[src/rtl/control_sequencer_pkg.sv]
// Shared constants for the control sequencer: opcodes, ALU codes,
// bus source codes and the FSM state encoding.
package control_sequencer_pkg;

    localparam logic [2:0] OP_MV  = 3'b000;
    localparam logic [2:0] OP_MVI = 3'b001;
    localparam logic [2:0] OP_ADD = 3'b010;
    localparam logic [2:0] OP_XOR = 3'b011;
    localparam logic [2:0] OP_OR  = 3'b100;
    localparam logic [2:0] OP_AND = 3'b101;

    // ALU opcodes; the ALU operations share encoding with the instruction opcodes.
    localparam logic [2:0] ALU_PASS = 3'b000;
    localparam logic [2:0] ALU_ADD  = 3'b010;
    localparam logic [2:0] ALU_XOR  = 3'b011;
    localparam logic [2:0] ALU_OR   = 3'b100;
    localparam logic [2:0] ALU_AND  = 3'b101;

    // Bus source select: 0-7 pick R0-R7.
    localparam logic [3:0] BUS_G   = 4'd8;
    localparam logic [3:0] BUS_DIN = 4'd9;

    typedef enum logic [1:0] {
        S_IDLE = 2'd0,
        S_T1   = 2'd1,
        S_T2   = 2'd2,
        S_T3   = 2'd3
    } state_e;

    function automatic logic [3:0] bus_reg(input logic [2:0] r);
        return {1'b0, r};
    endfunction

    function automatic logic is_alu_op(input logic [2:0] op);
        return (op == OP_ADD) || (op == OP_XOR) || (op == OP_OR) || (op == OP_AND);
    endfunction

endpackage

[src/rtl/control_sequencer_if.sv]
// Handshake and datapath-control bundle between the sequencer and its host.
interface control_sequencer_if;
    logic        run;
    logic [15:0] din;
    logic [3:0]  bus_sel;
    logic [7:0]  reg_we;
    logic        a_load;
    logic        g_load;
    logic [2:0]  alu_op_select;
    logic        done;
    logic        illegal;

    modport master (
        output run, din,
        input  bus_sel, reg_we, a_load, g_load, alu_op_select, done, illegal
    );

    modport slave (
        input  run, din,
        output bus_sel, reg_we, a_load, g_load, alu_op_select, done, illegal
    );
endinterface

[src/rtl/control_sequencer_dec3to8.sv]
// 3-bit index to one-hot 8-bit decoder with enable; drives register writes.
module dec3to8 (
    input  logic       en,
    input  logic [2:0] idx,
    output logic [7:0] onehot
);

    // One bit set at idx when enabled, otherwise all zero.
    always_comb begin
        onehot = '0;
        if (en) begin
            onehot[idx] = 1'b1;
        end
    end

endmodule

[src/rtl/control_sequencer.sv]
// Moore FSM sequencing MV/MVI and two-operand ALU instructions over a shared bus.
//
// state | meaning
// IDLE  | waiting for run; captures din into IR
// T1    | MV/MVI write (done), ALU operand A load, or illegal (done)
// T2    | ALU: second operand on bus, G loaded
// T3    | ALU: G written back to rx (done)
module control_sequencer
    import control_sequencer_pkg::*;
(
    input  logic                 clk,
    input  logic                 rst,
    control_sequencer_if.slave   bus
);

    localparam logic [1:0] IDLE = S_IDLE;
    localparam logic [1:0] T1   = S_T1;
    localparam logic [1:0] T2   = S_T2;
    localparam logic [1:0] T3   = S_T3;

    logic [1:0]  state;
    logic [1:0]  state_nxt;
    logic [15:0] ir;
    logic [2:0]  opcode;
    logic [2:0]  rx;
    logic [2:0]  ry;
    logic        we_en;
    logic [7:0]  reg_we_dec;
    logic        unused_ir;

    assign opcode    = ir[15:13];
    assign rx        = ir[12:10];
    assign ry        = ir[9:7];
    assign unused_ir = ^ir[6:0];

    // Next-state selection; run only matters in IDLE.
    always_comb begin
        state_nxt = state;
        case (state)
            IDLE:    state_nxt = bus.run ? T1 : IDLE;
            T1:      state_nxt = is_alu_op(opcode) ? T2 : IDLE;
            T2:      state_nxt = T3;
            T3:      state_nxt = IDLE;
            default: state_nxt = IDLE;
        endcase
    end

    // State and instruction register; reset wins over a concurrent run.
    always_ff @(posedge clk) begin
        if (rst) begin
            state <= IDLE;
            ir    <= '0;
        end else begin
            state <= state_nxt;
            if (state == IDLE && bus.run) begin
                ir <= bus.din;
            end
        end
    end

    // Moore outputs decoded from state and IR only.
    always_comb begin
        bus.bus_sel       = 4'd0;
        bus.a_load        = 1'b0;
        bus.g_load        = 1'b0;
        bus.alu_op_select = ALU_PASS;
        bus.done          = 1'b0;
        bus.illegal       = 1'b0;
        we_en             = 1'b0;
        case (state)
            T1: begin
                if (opcode == OP_MV) begin
                    bus.bus_sel = bus_reg(ry);
                    we_en       = 1'b1;
                    bus.done    = 1'b1;
                end else if (opcode == OP_MVI) begin
                    bus.bus_sel = BUS_DIN;
                    we_en       = 1'b1;
                    bus.done    = 1'b1;
                end else if (is_alu_op(opcode)) begin
                    bus.bus_sel = bus_reg(rx);
                    bus.a_load  = 1'b1;
                end else begin
                    bus.done    = 1'b1;
                    bus.illegal = 1'b1;
                end
            end
            T2: begin
                bus.bus_sel       = bus_reg(ry);
                bus.alu_op_select = opcode;
                bus.g_load        = 1'b1;
            end
            T3: begin
                bus.bus_sel = BUS_G;
                we_en       = 1'b1;
                bus.done    = 1'b1;
            end
            default: ;
        endcase
    end

    dec3to8 u_dec3to8 (
        .en     (we_en),
        .idx    (rx),
        .onehot (reg_we_dec)
    );

    assign bus.reg_we = reg_we_dec;

endmodule

[src/flat_wrapper.sv]
// flat-port wrapper written by rule: the top's interface ports become plain ports
module control_sequencer_flat import control_sequencer_pkg::*;
  (clk, rst, bus_run, bus_din, bus_bus_sel, bus_reg_we, bus_a_load, bus_g_load, bus_alu_op_select, bus_done, bus_illegal);
  control_sequencer_if bus_i ();
  input  logic clk;
  input  logic rst;
  input wire logic [$bits(bus_i.run)-1:0] bus_run;
  input wire logic [$bits(bus_i.din)-1:0] bus_din;
  output wire logic [$bits(bus_i.bus_sel)-1:0] bus_bus_sel;
  output wire logic [$bits(bus_i.reg_we)-1:0] bus_reg_we;
  output wire logic [$bits(bus_i.a_load)-1:0] bus_a_load;
  output wire logic [$bits(bus_i.g_load)-1:0] bus_g_load;
  output wire logic [$bits(bus_i.alu_op_select)-1:0] bus_alu_op_select;
  output wire logic [$bits(bus_i.done)-1:0] bus_done;
  output wire logic [$bits(bus_i.illegal)-1:0] bus_illegal;
  assign bus_i.run = bus_run;
  assign bus_i.din = bus_din;
  assign bus_bus_sel = bus_i.bus_sel;
  assign bus_reg_we = bus_i.reg_we;
  assign bus_a_load = bus_i.a_load;
  assign bus_g_load = bus_i.g_load;
  assign bus_alu_op_select = bus_i.alu_op_select;
  assign bus_done = bus_i.done;
  assign bus_illegal = bus_i.illegal;
  control_sequencer u_core (.clk(clk), .rst(rst), .bus(bus_i));
endmodule
[config.mk]
export PLATFORM = ihp-sg13g2
export DESIGN_NAME = control_sequencer_flat
export DESIGN_NICKNAME = d
export VERILOG_FILES = /design/src/rtl/control_sequencer_pkg.sv /design/src/rtl/control_sequencer_if.sv /design/src/rtl/control_sequencer_dec3to8.sv /design/src/rtl/control_sequencer.sv /design/src/flat_wrapper.sv
export SDC_FILE = /design/constraint.sdc
export NUM_CORES = 1
export LEC_CHECK = 0
export ABC_CLOCK_PERIOD_IN_PS = 1400
export BUFFER_PORTS_ARGS = -buffer_cell sg13g2_buf_2
export CORE_AREA = 20 20 83 86
export CTS_CLUSTER_DIAMETER = 150
export DETAILED_ROUTE_END_ITERATION = 12
export DIE_AREA = 0 0 103 106
export GPL_ROUTABILITY_DRIVEN = 0
export GPL_TIMING_DRIVEN = 0
export PLACE_DENSITY = 0.65
export RECOVER_POWER = 50
export SLEW_MARGIN = 30
export SYNTH_ARGS = -nofsm -noshare
export SYNTH_HDL_FRONTEND = slang
export SYNTH_SLANG_ARGS = --single-unit
[constraint.sdc]
create_clock -name clk -period 1.4 [get_ports clk]
set_input_delay 0.14 -clock clk [delete_from_list [all_inputs] [get_ports clk]]
set_output_delay 0.14 -clock clk [all_outputs]
set_load 0.02 [all_outputs]
# After elaboration in Yosys (flattened, before gate mapping)
# Cells that the tools add are included.
# totals
input_bits	19
latch_bits	0
word_cells	45
ram_bits	0
n_memories	0
register_bits	18
rom_bits	0
# classes
div	0
n_eq_ne	8
reduce_logical	7
n_lt_le_gt_ge	2
n_mux	26
n_mul	0
bitwise	0
add_sub_neg	0
shifts	0
# ops
op	count
$mux 1	15
$pmux 4 s3	1
$mux 4	2
$mux 8	1
$pmux 2 s4	1
$eq 3x2->1 const B	2
$eq 3x3->1 const B	2
$mux 3	2
$eq 2x2->1 const B	2
$lt 3x4->1 const B	1
$pmux 1 s2	2
$demux 1 s3	1
$eq 3x1->1 const B	1
$ge 3x1->1 const B	1
$logic_not 3->1	1
$logic_or 1x1->1	3
$eq 2x1->1 const B	1
$logic_and 1x1->1	2
$logic_not 2->1	1
$mux 2	1

# Longest topological paths before layout
# Gate-level depths: netlist (run 1).
# logic_depth
depth_word	8
ltp_mapped	5
mapped_depth_nobuf	4

# Modules after synthesis
# From an unflattened synthesis (run 1), not the netlist that was laid out.
# unflattened
cells_unflattened	92
area_unflattened_um2	1291.9
# modules_own_cells
mod	cells_each	area_each_um2	instances
control_sequencer	79	1172.1	1
dec3to8	13	119.8	1

# Least setup slack after synthesis (run 1)
# No wires, ideal clock.
# synth_timing
kind	register -> output
startpoint	register u_core.ir[14]
endpoint	output port bus_reg_we[1]
t_arrival_ps	790
slack_ps	470
stages_incl_launch_ff	5
path_buffers	0
t_required_ps	1260
cell_sequence	dfrbpq_1 -> nor2_2 -> o21ai_1 -> or2_1 -> nor3_1
# synth_between
elab_chain_cells	5
# synth_lines
element	line_no	text
start, declared	control_sequencer.sv:23	logic [15:0] ir;
start signal, assigned	control_sequencer.sv:56	ir <= bus.din;
$eq 3x1->1	control_sequencer.sv:76	end else if (opcode == OP_MVI) begin
$mux 1	control_sequencer.sv:76	
$mux 1 *	control_sequencer.sv:72	if (opcode == OP_MV) begin
$pmux 1 s2 *	control_sequencer.sv:70	case (state)
$mux 8 *	control_sequencer_dec3to8.sv:11	if (en) begin
end, declared	flat_wrapper.sv:10	output wire logic [$bits(bus_i.reg_we)-1:0] bus_reg_we;
# Every way passes the cells marked *; elsewhere a longest branch is shown, timed or not.

# Worst setup path in the final report (run 1)
# layout_timing
startpoint	register u_core.ir[14]
endpoint	output port bus_reg_we[5]
# Same word-level chain as after synthesis.

==> impl_metrics.csv, run 1 <==
group,metric,value,unit
synth,synth.distinct_cells,21,
routing,wl_metal3,1018,um
power_and_ir_drop,leakage,140.6,nW
worst_setup_path,required,1260,ps
timing,period_share,90.08,%
cts,clock_tree.root_cell,"buf_2",
worst_setup_path,r2r_start,"u_core.state[0]",
worst_setup_path,reg2reg_setup_slack,150,ps
worst_hold_path,hold_path.class,"in -> reg",
final_layout,antenna_cells,0,
grt,grt_usage,3.757,%
timing,skew,3.444,ps
routing,dr_wl_metal4,33,um
die,taps,0,
final_layout,multi_input_area,604.2,um^2
grt,overflow,0,
synth,synth_area_leaders,"dfrbpq_1 44%, mux2_1 8.8%, nor2b_1 5.9%, o21ai_1 4.4%, nor2_1 4.1%",
synth,ys_seq_area_share,43.61,%
grt,grt_pass1_vias,638,
worst_hold_path,hold_end,"u_core.ir[11]",
power_and_ir_drop,p_comb_share,16.3,%
final_layout,areaGrowthSynthToFinish,29.96,%
grt,grt_max_degree,9,
worst_setup_path,cp_max_fo,7,
worst_setup_path,r2r-end,"u_core.ir[10]",
synth,avgSynthCellArea,15.25,um^2
cts,numCtsBuffers,3,
worst_setup_path,crit_family,"simple AND/OR/NAND/NOR gates",
die,io_pins,38,
placement,port_buffers,30,
worst_hold_path,whs_path_depth,2,
die,die_y,106,um
final_layout,utilization,42.55,%
worst_setup_path,critPathKind,"reg -> out",
synth,synthDominantCellAreaShare,43.61,%
flow_run,cap_viol_max_count,0,
routing,wl_per_cell,22.39,um
synth,yosysTopAreaCell,"dfrbpq_1",
die,start_util,32.74,%
timing,fin_crit,1261,ps
timing,drv_fanout,0,
final_layout,layout_commonest_cell,"buf_2",
die,coreArea,0.003774,mm^2
routing,drt_wl_total,2844,um
timing,maxSlewViolCount,0,
placement,dpl.hpwl,2357,um
power_and_ir_drop,p_clk_share,16.3,%
power_and_ir_drop,irDropWorstVdd,2.095,mV
timing,rsz0062_at_grt,"false",
final_layout,nets,147,
cts,cts_tree,"done",
cts,postCtsSetupRepairBufs,0,
routing,ant_nets,0,
cts,cts_max_path_buffers,2,
worst_setup_path,slowest_stage,"dfrbpq_1",
timing,tightest_slew,305.2,ps
power_and_ir_drop,p_int,0.0005523,W
final_layout,seq_area,538.9,um^2
grt,grt_pass1_wl,4284,um
power_and_ir_drop,seq_power_share,67.4,%
final_layout,mostFrequentLayoutCells,"27 x buf_2, 11 x dfrbpq_1, 11 x tiehi",
routing,vias,634,
worst_setup_path,slowest_delay,260,ps
timing,setup_tns,0,ps
routing,metal2Wirelength,1792,um
routing,drc,0,
routing,drt_first_pass_iters,4,
synth,syn-instance-count,81,
synth,yosys_register_bits,11,
cts,clk_latency,170,ps
synth,synth.cell_area,0.001236,mm^2
die,die_area,0.01092,mm^2
die,die_w,103,um
worst_hold_path,hold_start,"rst",
grt,antenna_found_initial,0,
worst_setup_path,reg2reg_depth,5,
timing,relSlewSlack,87.83,%
worst_setup_path,critPathBufInv,1,
timing,hold_viol,0,
cts,path_clk_slew,70,ps
cts,post_cts_resized,0,
power_and_ir_drop,power.density,429.0,mW/mm^2
routing,first_iter_violations,38,
timing,setup_violations,0,
power_and_ir_drop,p_switching,0.0001364,W
status,status,"finished, final reports clean",
final_layout,fill_cells,249,
timing,clock.fmax,792.9,MHz
worst_setup_path,crit_arrival,1120,ps
routing,via_per_inst,4.992,
cts,holdBufCountCts,0,
cts,clock_sinks,11,
worst_setup_path,crit_path_end_kind,"primary output",
worst_setup_path,startpoint_type,"flop",
worst_setup_path,crit_chain,"nor2_2, o21ai_1, or2_1, nor3_1, buf_2",
power_and_ir_drop,netSwitchingFraction,19.80,%
final_layout,drive_gt1_share,24.41,%
die,row_count,16,
cts,ctsHtreeMaxLevel,1,
synth,ys_warn_count,1,
==> metal layers <==
layer	GRT usage, %	part of all wire, %	vias to the layer above
Metal3	4.345	36	10
Metal2	11.86	63	267
Metal1	-	-	357
Metal4	0	1.2	0
Metal5	0	0	-
==> kinds of logic after synthesis <==
| logic type | synth area share (%) |
|---|---|
| other cells | 0.5874 |
| simple gates | 28.49 |
| buf+inv | 6.021 |
| flops | 43.61 |
| compound gates | 8.076 |
| mux | 12.04 |
| xor+xnor | 1.175 |
==> power groups by stage <==
stage,combinational [W],sequential [W],clock (W)
6_report,0.000113,0.000464,0.000112
5_1_grt,0.000123,0.000466,0.000128
4_1_cts,0.000115,0.000464,0.000117
3_3_place_gp,0.000110,0.000472,0
2_1_floorplan,0.0000818,0.000467,0
3_5_place_dp,0.000114,0.000473,0
==> worst max-delay path by stage <==
stage	startpoint	to	slack (ps)	cells past startpoint
floorplan	u_core.ir[14]	bus_reg_we[1]	470	4
global placement	u_core.ir[14]	bus_reg_we[3]	410	5
detailed placement	u_core.state[0]	u_core.ir[8]	280	5
CTS	u_core.ir[14]	bus_reg_we[5]	120	5
global route	u_core.ir[15]	bus_reg_we[5]	30	5
finish	u_core.ir[14]	bus_reg_we[5]	140	5
==> worst register-to-register path: cells and delay by family, from the launching register on <==
family / cells / stage delay [ps]
multiplexers: 1 / 210
buffers and inverters: 2 / 340
AND/OR/NAND/NOR: 2 / 360
flip-flops: 1 / 230
==> synth_stat cells <==
library cell / n
nor3_2: 1
a21oi_1: 5
nand2_1: 5
dfrbpq_1: 11
nor3_1: 4
nor2b_2: 1
tiehi: 1
mux2_2: 2
nand2b_1: 4
nor2b_1: 8
nor4_1: 4
or2_1: 1
buf_8: 1
and2_1: 3
mux2_1: 6
nor2_1: 7
o21ai_1: 6
xnor2_1: 1
nor2_2: 1
inv_1: 8
buf_1: 1
==> per-stage QoR <==
step	cell area [um^2]	std cells	hold slack, ps	power, W	setup slack (ps)
detailed placement	1595	123	270.1	0.0005871	282.3
floorplan	1308	91	192.7	0.0005492	469.8
global placement	1580	121	257.7	0.0005814	412.6
finish	1606	127	86.06	0.0006888	138.9
CTS	1628	127	83.48	0.0006961	118.9
global route	1606	127	78.16	0.0007165	27.70
==> cell type report <==
class	count	area share, %
multi-input combinational	59	37.63
inverter	8	2.712
timing repair buffer	32	17.18
buffer	2	1.921
clock buffer	3	1.695
sequential	11	33.56
clock inverter	1	0.3390
tie	11	4.972
==> registers in the layout, summed over array words and instances, names as in the netlist <==
signal        flops
u_core.ir         9
u_core.state      2
No activity file was read; power rests on OpenSTA's default activity.
==> inputs of run 2 (changes only) <==
- ABC_CLOCK_PERIOD_IN_PS: 1400 -> 1200
- HOLD_SLACK_MARGIN: unset -> 0.02
- clock period: 1.4 -> 1.2 ns (I/O delays scaled with it)
==> impl_metrics.csv, run 2 (same netlist as run 1, synthesis figures left out) <==
group,metric,value,unit
final_layout,mostFrequentLayoutCells,"30 x buf_2, 11 x tiehi, 9 x inv_1",
routing,wl_per_cell,22.37,um
grt,antenna_found_initial,0,
final_layout,top_regs,"u_core.ir x9, u_core.state x2",
placement,dpl.hpwl,2357,um
worst_setup_path,crit_path_end_kind,"primary output",
grt,grt_max_degree,9,
timing,drv_fanout,0,
die,io_pins,38,
worst_hold_path,hold_end,"u_core.ir[11]",
final_layout,nets,148,
routing,drt_wl_total,2863,um
final_layout,areaGrowthSynthToFinish,33.63,%
worst_setup_path,r2r_start,"u_core.state[0]",
grt,overflow,0,
die,start_util,32.74,%
worst_setup_path,slowest_delay,270,ps
grt,grt_pass1_wl,4276,um
worst_setup_path,reg2reg_setup_slack,140,ps
cts,clock_tree.root_cell,"buf_2",
timing,skew,2.286,ps
cts,cts_max_path_buffers,2,
timing,maxSlewViolCount,0,
cts,cts_tree,"done",
timing,relSlewSlack,93.15,%
cts,clk_latency,160,ps
cts,ctsHtreeMaxLevel,1,
final_layout,top_register,"u_core.ir",
die,die_w,103,um
timing,setup_violations,0,
cts,path_clk_slew,70,ps
worst_hold_path,hold_path.class,"in -> reg",
routing,vias,648,
routing,dr_wl_metal4,93,um
final_layout,fill_cells,242,
worst_setup_path,slowest_stage,"dfrbpq_1",
power_and_ir_drop,irDropWorstVdd,2.041,mV
timing,hold_viol,0,
worst_hold_path,hold_start,"rst",
timing,setup_tns,0,ps
power_and_ir_drop,power.density,490.8,mW/mm^2
grt,grt_pass1_vias,642,
final_layout,layout_commonest_cell,"buf_2",
routing,drc,0,
cts,numCtsBuffers,3,
worst_setup_path,startpoint_type,"flop",
timing,tightest_slew,171.7,ps
worst_setup_path,r2r-end,"u_core.ir[10]",
final_layout,drive_gt1_share,32.81,%
final_layout,utilization,43.75,%
placement,port_buffers,30,
worst_setup_path,crit_arrival,990,ps
routing,ant_nets,0,
worst_setup_path,critPathKind,"reg -> out",
timing,period_share,92.80,%
placement,preCtsSetupSlack,82.34,ps
routing,wl_metal3,1012,um
final_layout,antenna_cells,0,
routing,first_iter_violations,39,
routing,top_layer,"Metal4",
routing,metal2Wirelength,1756,um
power_and_ir_drop,leakage,139.2,nW
worst_setup_path,reg2reg_depth,5,
cts,clock_sinks,11,
grt,grt_usage,3.738,%
die,taps,0,
routing,via_per_inst,5.063,
worst_setup_path,critPathBufInv,1,
die,die_area,0.01092,mm^2
flow_run,cap_viol_max_count,0,
die,row_count,16,
worst_hold_path,whs_path_depth,2,
routing,drt_first_pass_iters,4,
final_layout,largest_register_ffs,9,
placement,place_inst,123,
die,die_y,106,um
timing,setup_ws,86.35,ps
worst_setup_path,required,1080,ps
worst_setup_path,crit_chain,"nand2b_2, nor2_1, a21oi_1, o21ai_1, buf_2",
timing,clock.fmax,897.9,MHz
timing,rsz0062_at_grt,"false",
timing,fin_crit,1114,ps
status,status,"finished, final reports clean",
final_layout,final-instance-count-excl-fill,128,
worst_setup_path,crit_family,"flip-flops",
die,coreArea,0.003774,mm^2
worst_setup_path,cp_max_fo,6,
-- run 2: changes by cell type in the layout (fill, tap and decap cells not counted) --
cell,change
buf_1,-2
buf_2,+3
dfrbpq_1,-3
dfrbpq_2,+3
nand2b_1,-1
nand2b_2,+1
nor2_1,-1
nor2_2,+1
nor2b_1,-1
nor2b_2,+1
nor3_1,-2
nor3_2,+2
-- run 2: timing repair --
action / in CTS / in global routing
setup buffers: 1 / 0
hold endpoints to repair: 0 / 0
pin swaps: 1 / 0
gates resized for setup: 2 / 5
gates cloned: 0 / 0
endpoints found under the setup margin: 2 / 4
hold buffers: 0 / 0
-- run 2: how the worst max path moves through the flow --
stage	startpoint	to	slack [ps]	depth (start not counted)
global placement	u_core.ir[14]	bus_reg_we[3]	230	5
CTS	u_core.state[0]	bus_bus_sel[2]	40	5
global route	u_core.state[0]	bus_bus_sel[2]	4	5
finish	u_core.state[0]	bus_bus_sel[2]	90	5
detailed placement	u_core.state[0]	u_core.ir[8]	80	5
floorplan	u_core.ir[14]	bus_reg_we[1]	290	4
-- run 2: final cells by class --
| type | count | area (um^2) | share of cell area [%] |
|---|---|---|---|
| Buffer | 2 | 30.84 | 1.868 |
| Clock buffer | 3 | 27.22 | 1.648 |
| Clock inverter | 1 | 5.443 | 0.3297 |
| Inverter | 8 | 43.55 | 2.637 |
| Multi-Input combinational cell | 59 | 631.4 | 38.24 |
| Sequential cell | 11 | 544.3 | 32.97 |
| Tie cell | 11 | 79.83 | 4.835 |
| Timing Repair Buffer | 33 | 288.5 | 17.47 |
-- run 2: metal layers --
metal,GRT usage (%),vias to the layer above
Metal5,0,-
Metal4,0,0
Metal3,4.378,18
Metal2,11.72,271
Metal1,-,359
-- run 2: per-stage QoR --
stage / instance area, um^2 / total power (W) / hold slack (ps)
2_1_floorplan: 1308 / 0.0006408 / 172.7
3_3_place_gp: 1580 / 0.0006783 / 237.7
3_5_place_dp: 1595 / 0.0006850 / 250.1
4_1_cts: 1638 / 0.0008146 / 63.48
5_1_grt: 1651 / 0.0008437 / 58.16
6_report: 1651 / 0.0008103 / 71.26
-- run 2: report_power, final --
group | switching (W) | internal, W
sequential | 0.0000214 | 0.000523
combinational | 0.0000628 | 0.0000739
clock | 0.0000762 | 0.0000525
-- run 2: worst register-to-register path, stage delays in order, from the launching register on --
cell	delay, ps
dfrbpq_1	250
nor3_2	190
buf_8	120
buf_2	130
mux2_1	180
nor2b_1	70
==> inputs of run 3 (changes only) <==
- RECOVER_POWER: 50 -> unset
==> impl_metrics.csv, run 3 (same netlist as run 1, synthesis figures left out) <==
group,metric,value,unit
status,status,"finished, final reports clean",
timing,maxSlewViolCount,0,
grt,grt_pass1_wl,4276,um
worst_setup_path,crit_chain,"nand2b_2, nor2_1, a21oi_1, o21ai_1, buf_2",
cts,clock_sinks,11,
worst_setup_path,cp_max_fo,6,
final_layout,antenna_cells,0,
placement,port_buffers,30,
power_and_ir_drop,p_clk_share,16.1,%
power_and_ir_drop,irDropWorstVdd,2.710,mV
die,taps,0,
cts,cts_tree,"done",
power_and_ir_drop,netSwitchingFraction,19.93,%
timing,period_share,93.04,%
cts,holdBufCountCts,0,
final_layout,nets,148,
power_and_ir_drop,seq_power_share,67.1,%
power_and_ir_drop,power,0.0008121,W
grt,antenna_found_initial,0,
timing,relSlewSlack,93.04,%
grt,overflow,0,
final_layout,utilization,43.94,%
final_layout,areaGrowthSynthToFinish,34.21,%
timing,skew,2.183,ps
die,coreArea,0.003774,mm^2
timing,tightest_slew,174.4,ps
worst_setup_path,crit_arrival,1000,ps
worst_setup_path,crit_path_end_kind,"primary output",
worst_setup_path,startpoint_type,"flop",
routing,ant_nets,0,
power_and_ir_drop,power.density,489.7,mW/mm^2
cts,path_clk_slew,70,ps
timing,fin_crit,1116,ps
timing,rsz0062_at_grt,"false",
timing,hold_viol,0,
routing,first_iter_violations,46,
timing,setup_violations,0,
routing,wl_per_cell,22.45,um
grt,grt_max_degree,9,
final_layout,drive_gt1_share,35.94,%
worst_setup_path,slowest_delay,270,ps
final_layout,layout_commonest_cell,"buf_2",
worst_setup_path,slowest_stage,"dfrbpq_1",
worst_hold_path,hold_start,"rst",
power_and_ir_drop,p_comb_share,16.9,%
final_layout,mostFrequentLayoutCells,"34 x buf_2, 11 x tiehi, 9 x inv_1",
routing,drt_wl_total,2873,um
routing,vias,638,
flow_run,cap_viol_max_count,0,
routing,via_per_inst,4.984,
worst_setup_path,critPathKind,"reg -> out",
power_and_ir_drop,leakage,139.2,nW
grt,grt_usage,3.738,%
worst_setup_path,required,1080,ps
grt,grt_pass1_vias,642,
final_layout,top_register,"u_core.ir",
worst_hold_path,hold_path.class,"in -> reg",
die,io_pins,38,
power_and_ir_drop,p_switching,0.0001618,W
worst_setup_path,r2r_start,"u_core.state[0]",
cts,clock_tree.root_cell,"buf_2",
worst_setup_path,crit_start,"u_core.state[0]",
cts,ctsHtreeMaxLevel,1,
cts,numCtsBuffers,3,
final_layout,fill_cells,240,
timing,clock.fmax,895.7,MHz
final_layout,largest_register_ffs,9,
die,die_w,103,um
power_and_ir_drop,p_int,0.0006502,W
routing,drc,0,
placement,dpl.hpwl,2357,um
die,die_area,0.01092,mm^2
die,row_count,16,
die,die_y,106,um
cts,clk_latency,170,ps
timing,drv_fanout,0,
timing,setup_tns,0,ps
cts,cts_max_path_buffers,2,
routing,drt_first_pass_iters,4,
die,start_util,32.74,%
final_layout,top_regs,"u_core.ir x9, u_core.state x2",
[run 3: cell count changes in the layout (fill, tap and decap cells not counted)]
cell,delta
buf_2,+4
buf_1,-4
[run 3: per-stage QoR]
stage / setup slack [ps] / instance area (um^2) / hold WS, ps / std cells
after global routing: 3.546 / 1658 / 58.16 / 128
after detailed placement: 82.34 / 1595 / 250.1 / 123
final: 83.57 / 1658 / 67.83 / 128
after global placement: 232.6 / 1580 / 237.7 / 121
after CTS: 37.20 / 1638 / 63.48 / 128
after floorplan: 289.8 / 1308 / 172.7 / 91
[run 3: worst paths after layout]
check                           cells past startpoint  slack [ps]              to
worst max-delay path                                5          80  bus_bus_sel[2]
worst min-delay path                                2          70   u_core.ir[11]
worst max register to register                      5         130   u_core.ir[10]
worst min register to register                      2         390   u_core.ir[11]
[run 3: timing repair]
item | in CTS | in global routing
resized for setup | 2 | 5
hold endpoints to repair | 0 | 0
setup endpoints to repair | 2 | 4
pin swaps | 1 | 0
setup buffers | 1 | 0
[run 3: metal layers]
layer | vias up | share of wire [%] | wire (um) | GRT usage, %
Metal5 | - | 0 | 0 | 0
Metal4 | 0 | 1.4 | 40 | 0
Metal2 | 268 | 64 | 1827 | 11.72
Metal1 | 359 | - | - | -
Metal3 | 11 | 35 | 1005 | 4.378
[run 3: worst max-delay path, delay by kind of cell, from the launching register on]
kind                   cells  cell delay [ps]
flip-flops                 1              270
AO/OA/AOI/OAI              2              240
AND/OR/NAND/NOR            2              190
buffers and inverters      1              130
[run 3: cell type report]
type / count / area, um^2 / share of cell area, %
buffer: 2 / 30.84 / 1.860
clock buffer: 3 / 27.22 / 1.641
clock inverter: 1 / 5.443 / 0.3282
inverter: 8 / 43.55 / 2.626
multi-input combinational: 59 / 631.4 / 38.07
sequential: 11 / 544.3 / 32.82
tie: 11 / 79.83 / 4.814
timing repair buffer: 33 / 295.7 / 17.83
[run 3: power groups by stage]
stage	Sequential [W]	Clock (W)	Combinational (W)
floorplan	0.000545	0	0.0000955
global placement	0.000550	0	0.000128
detailed placement	0.000552	0	0.000133
global route	0.000546	0.000149	0.000149
CTS	0.000543	0.000136	0.000135
finish	0.000545	0.000130	0.000137
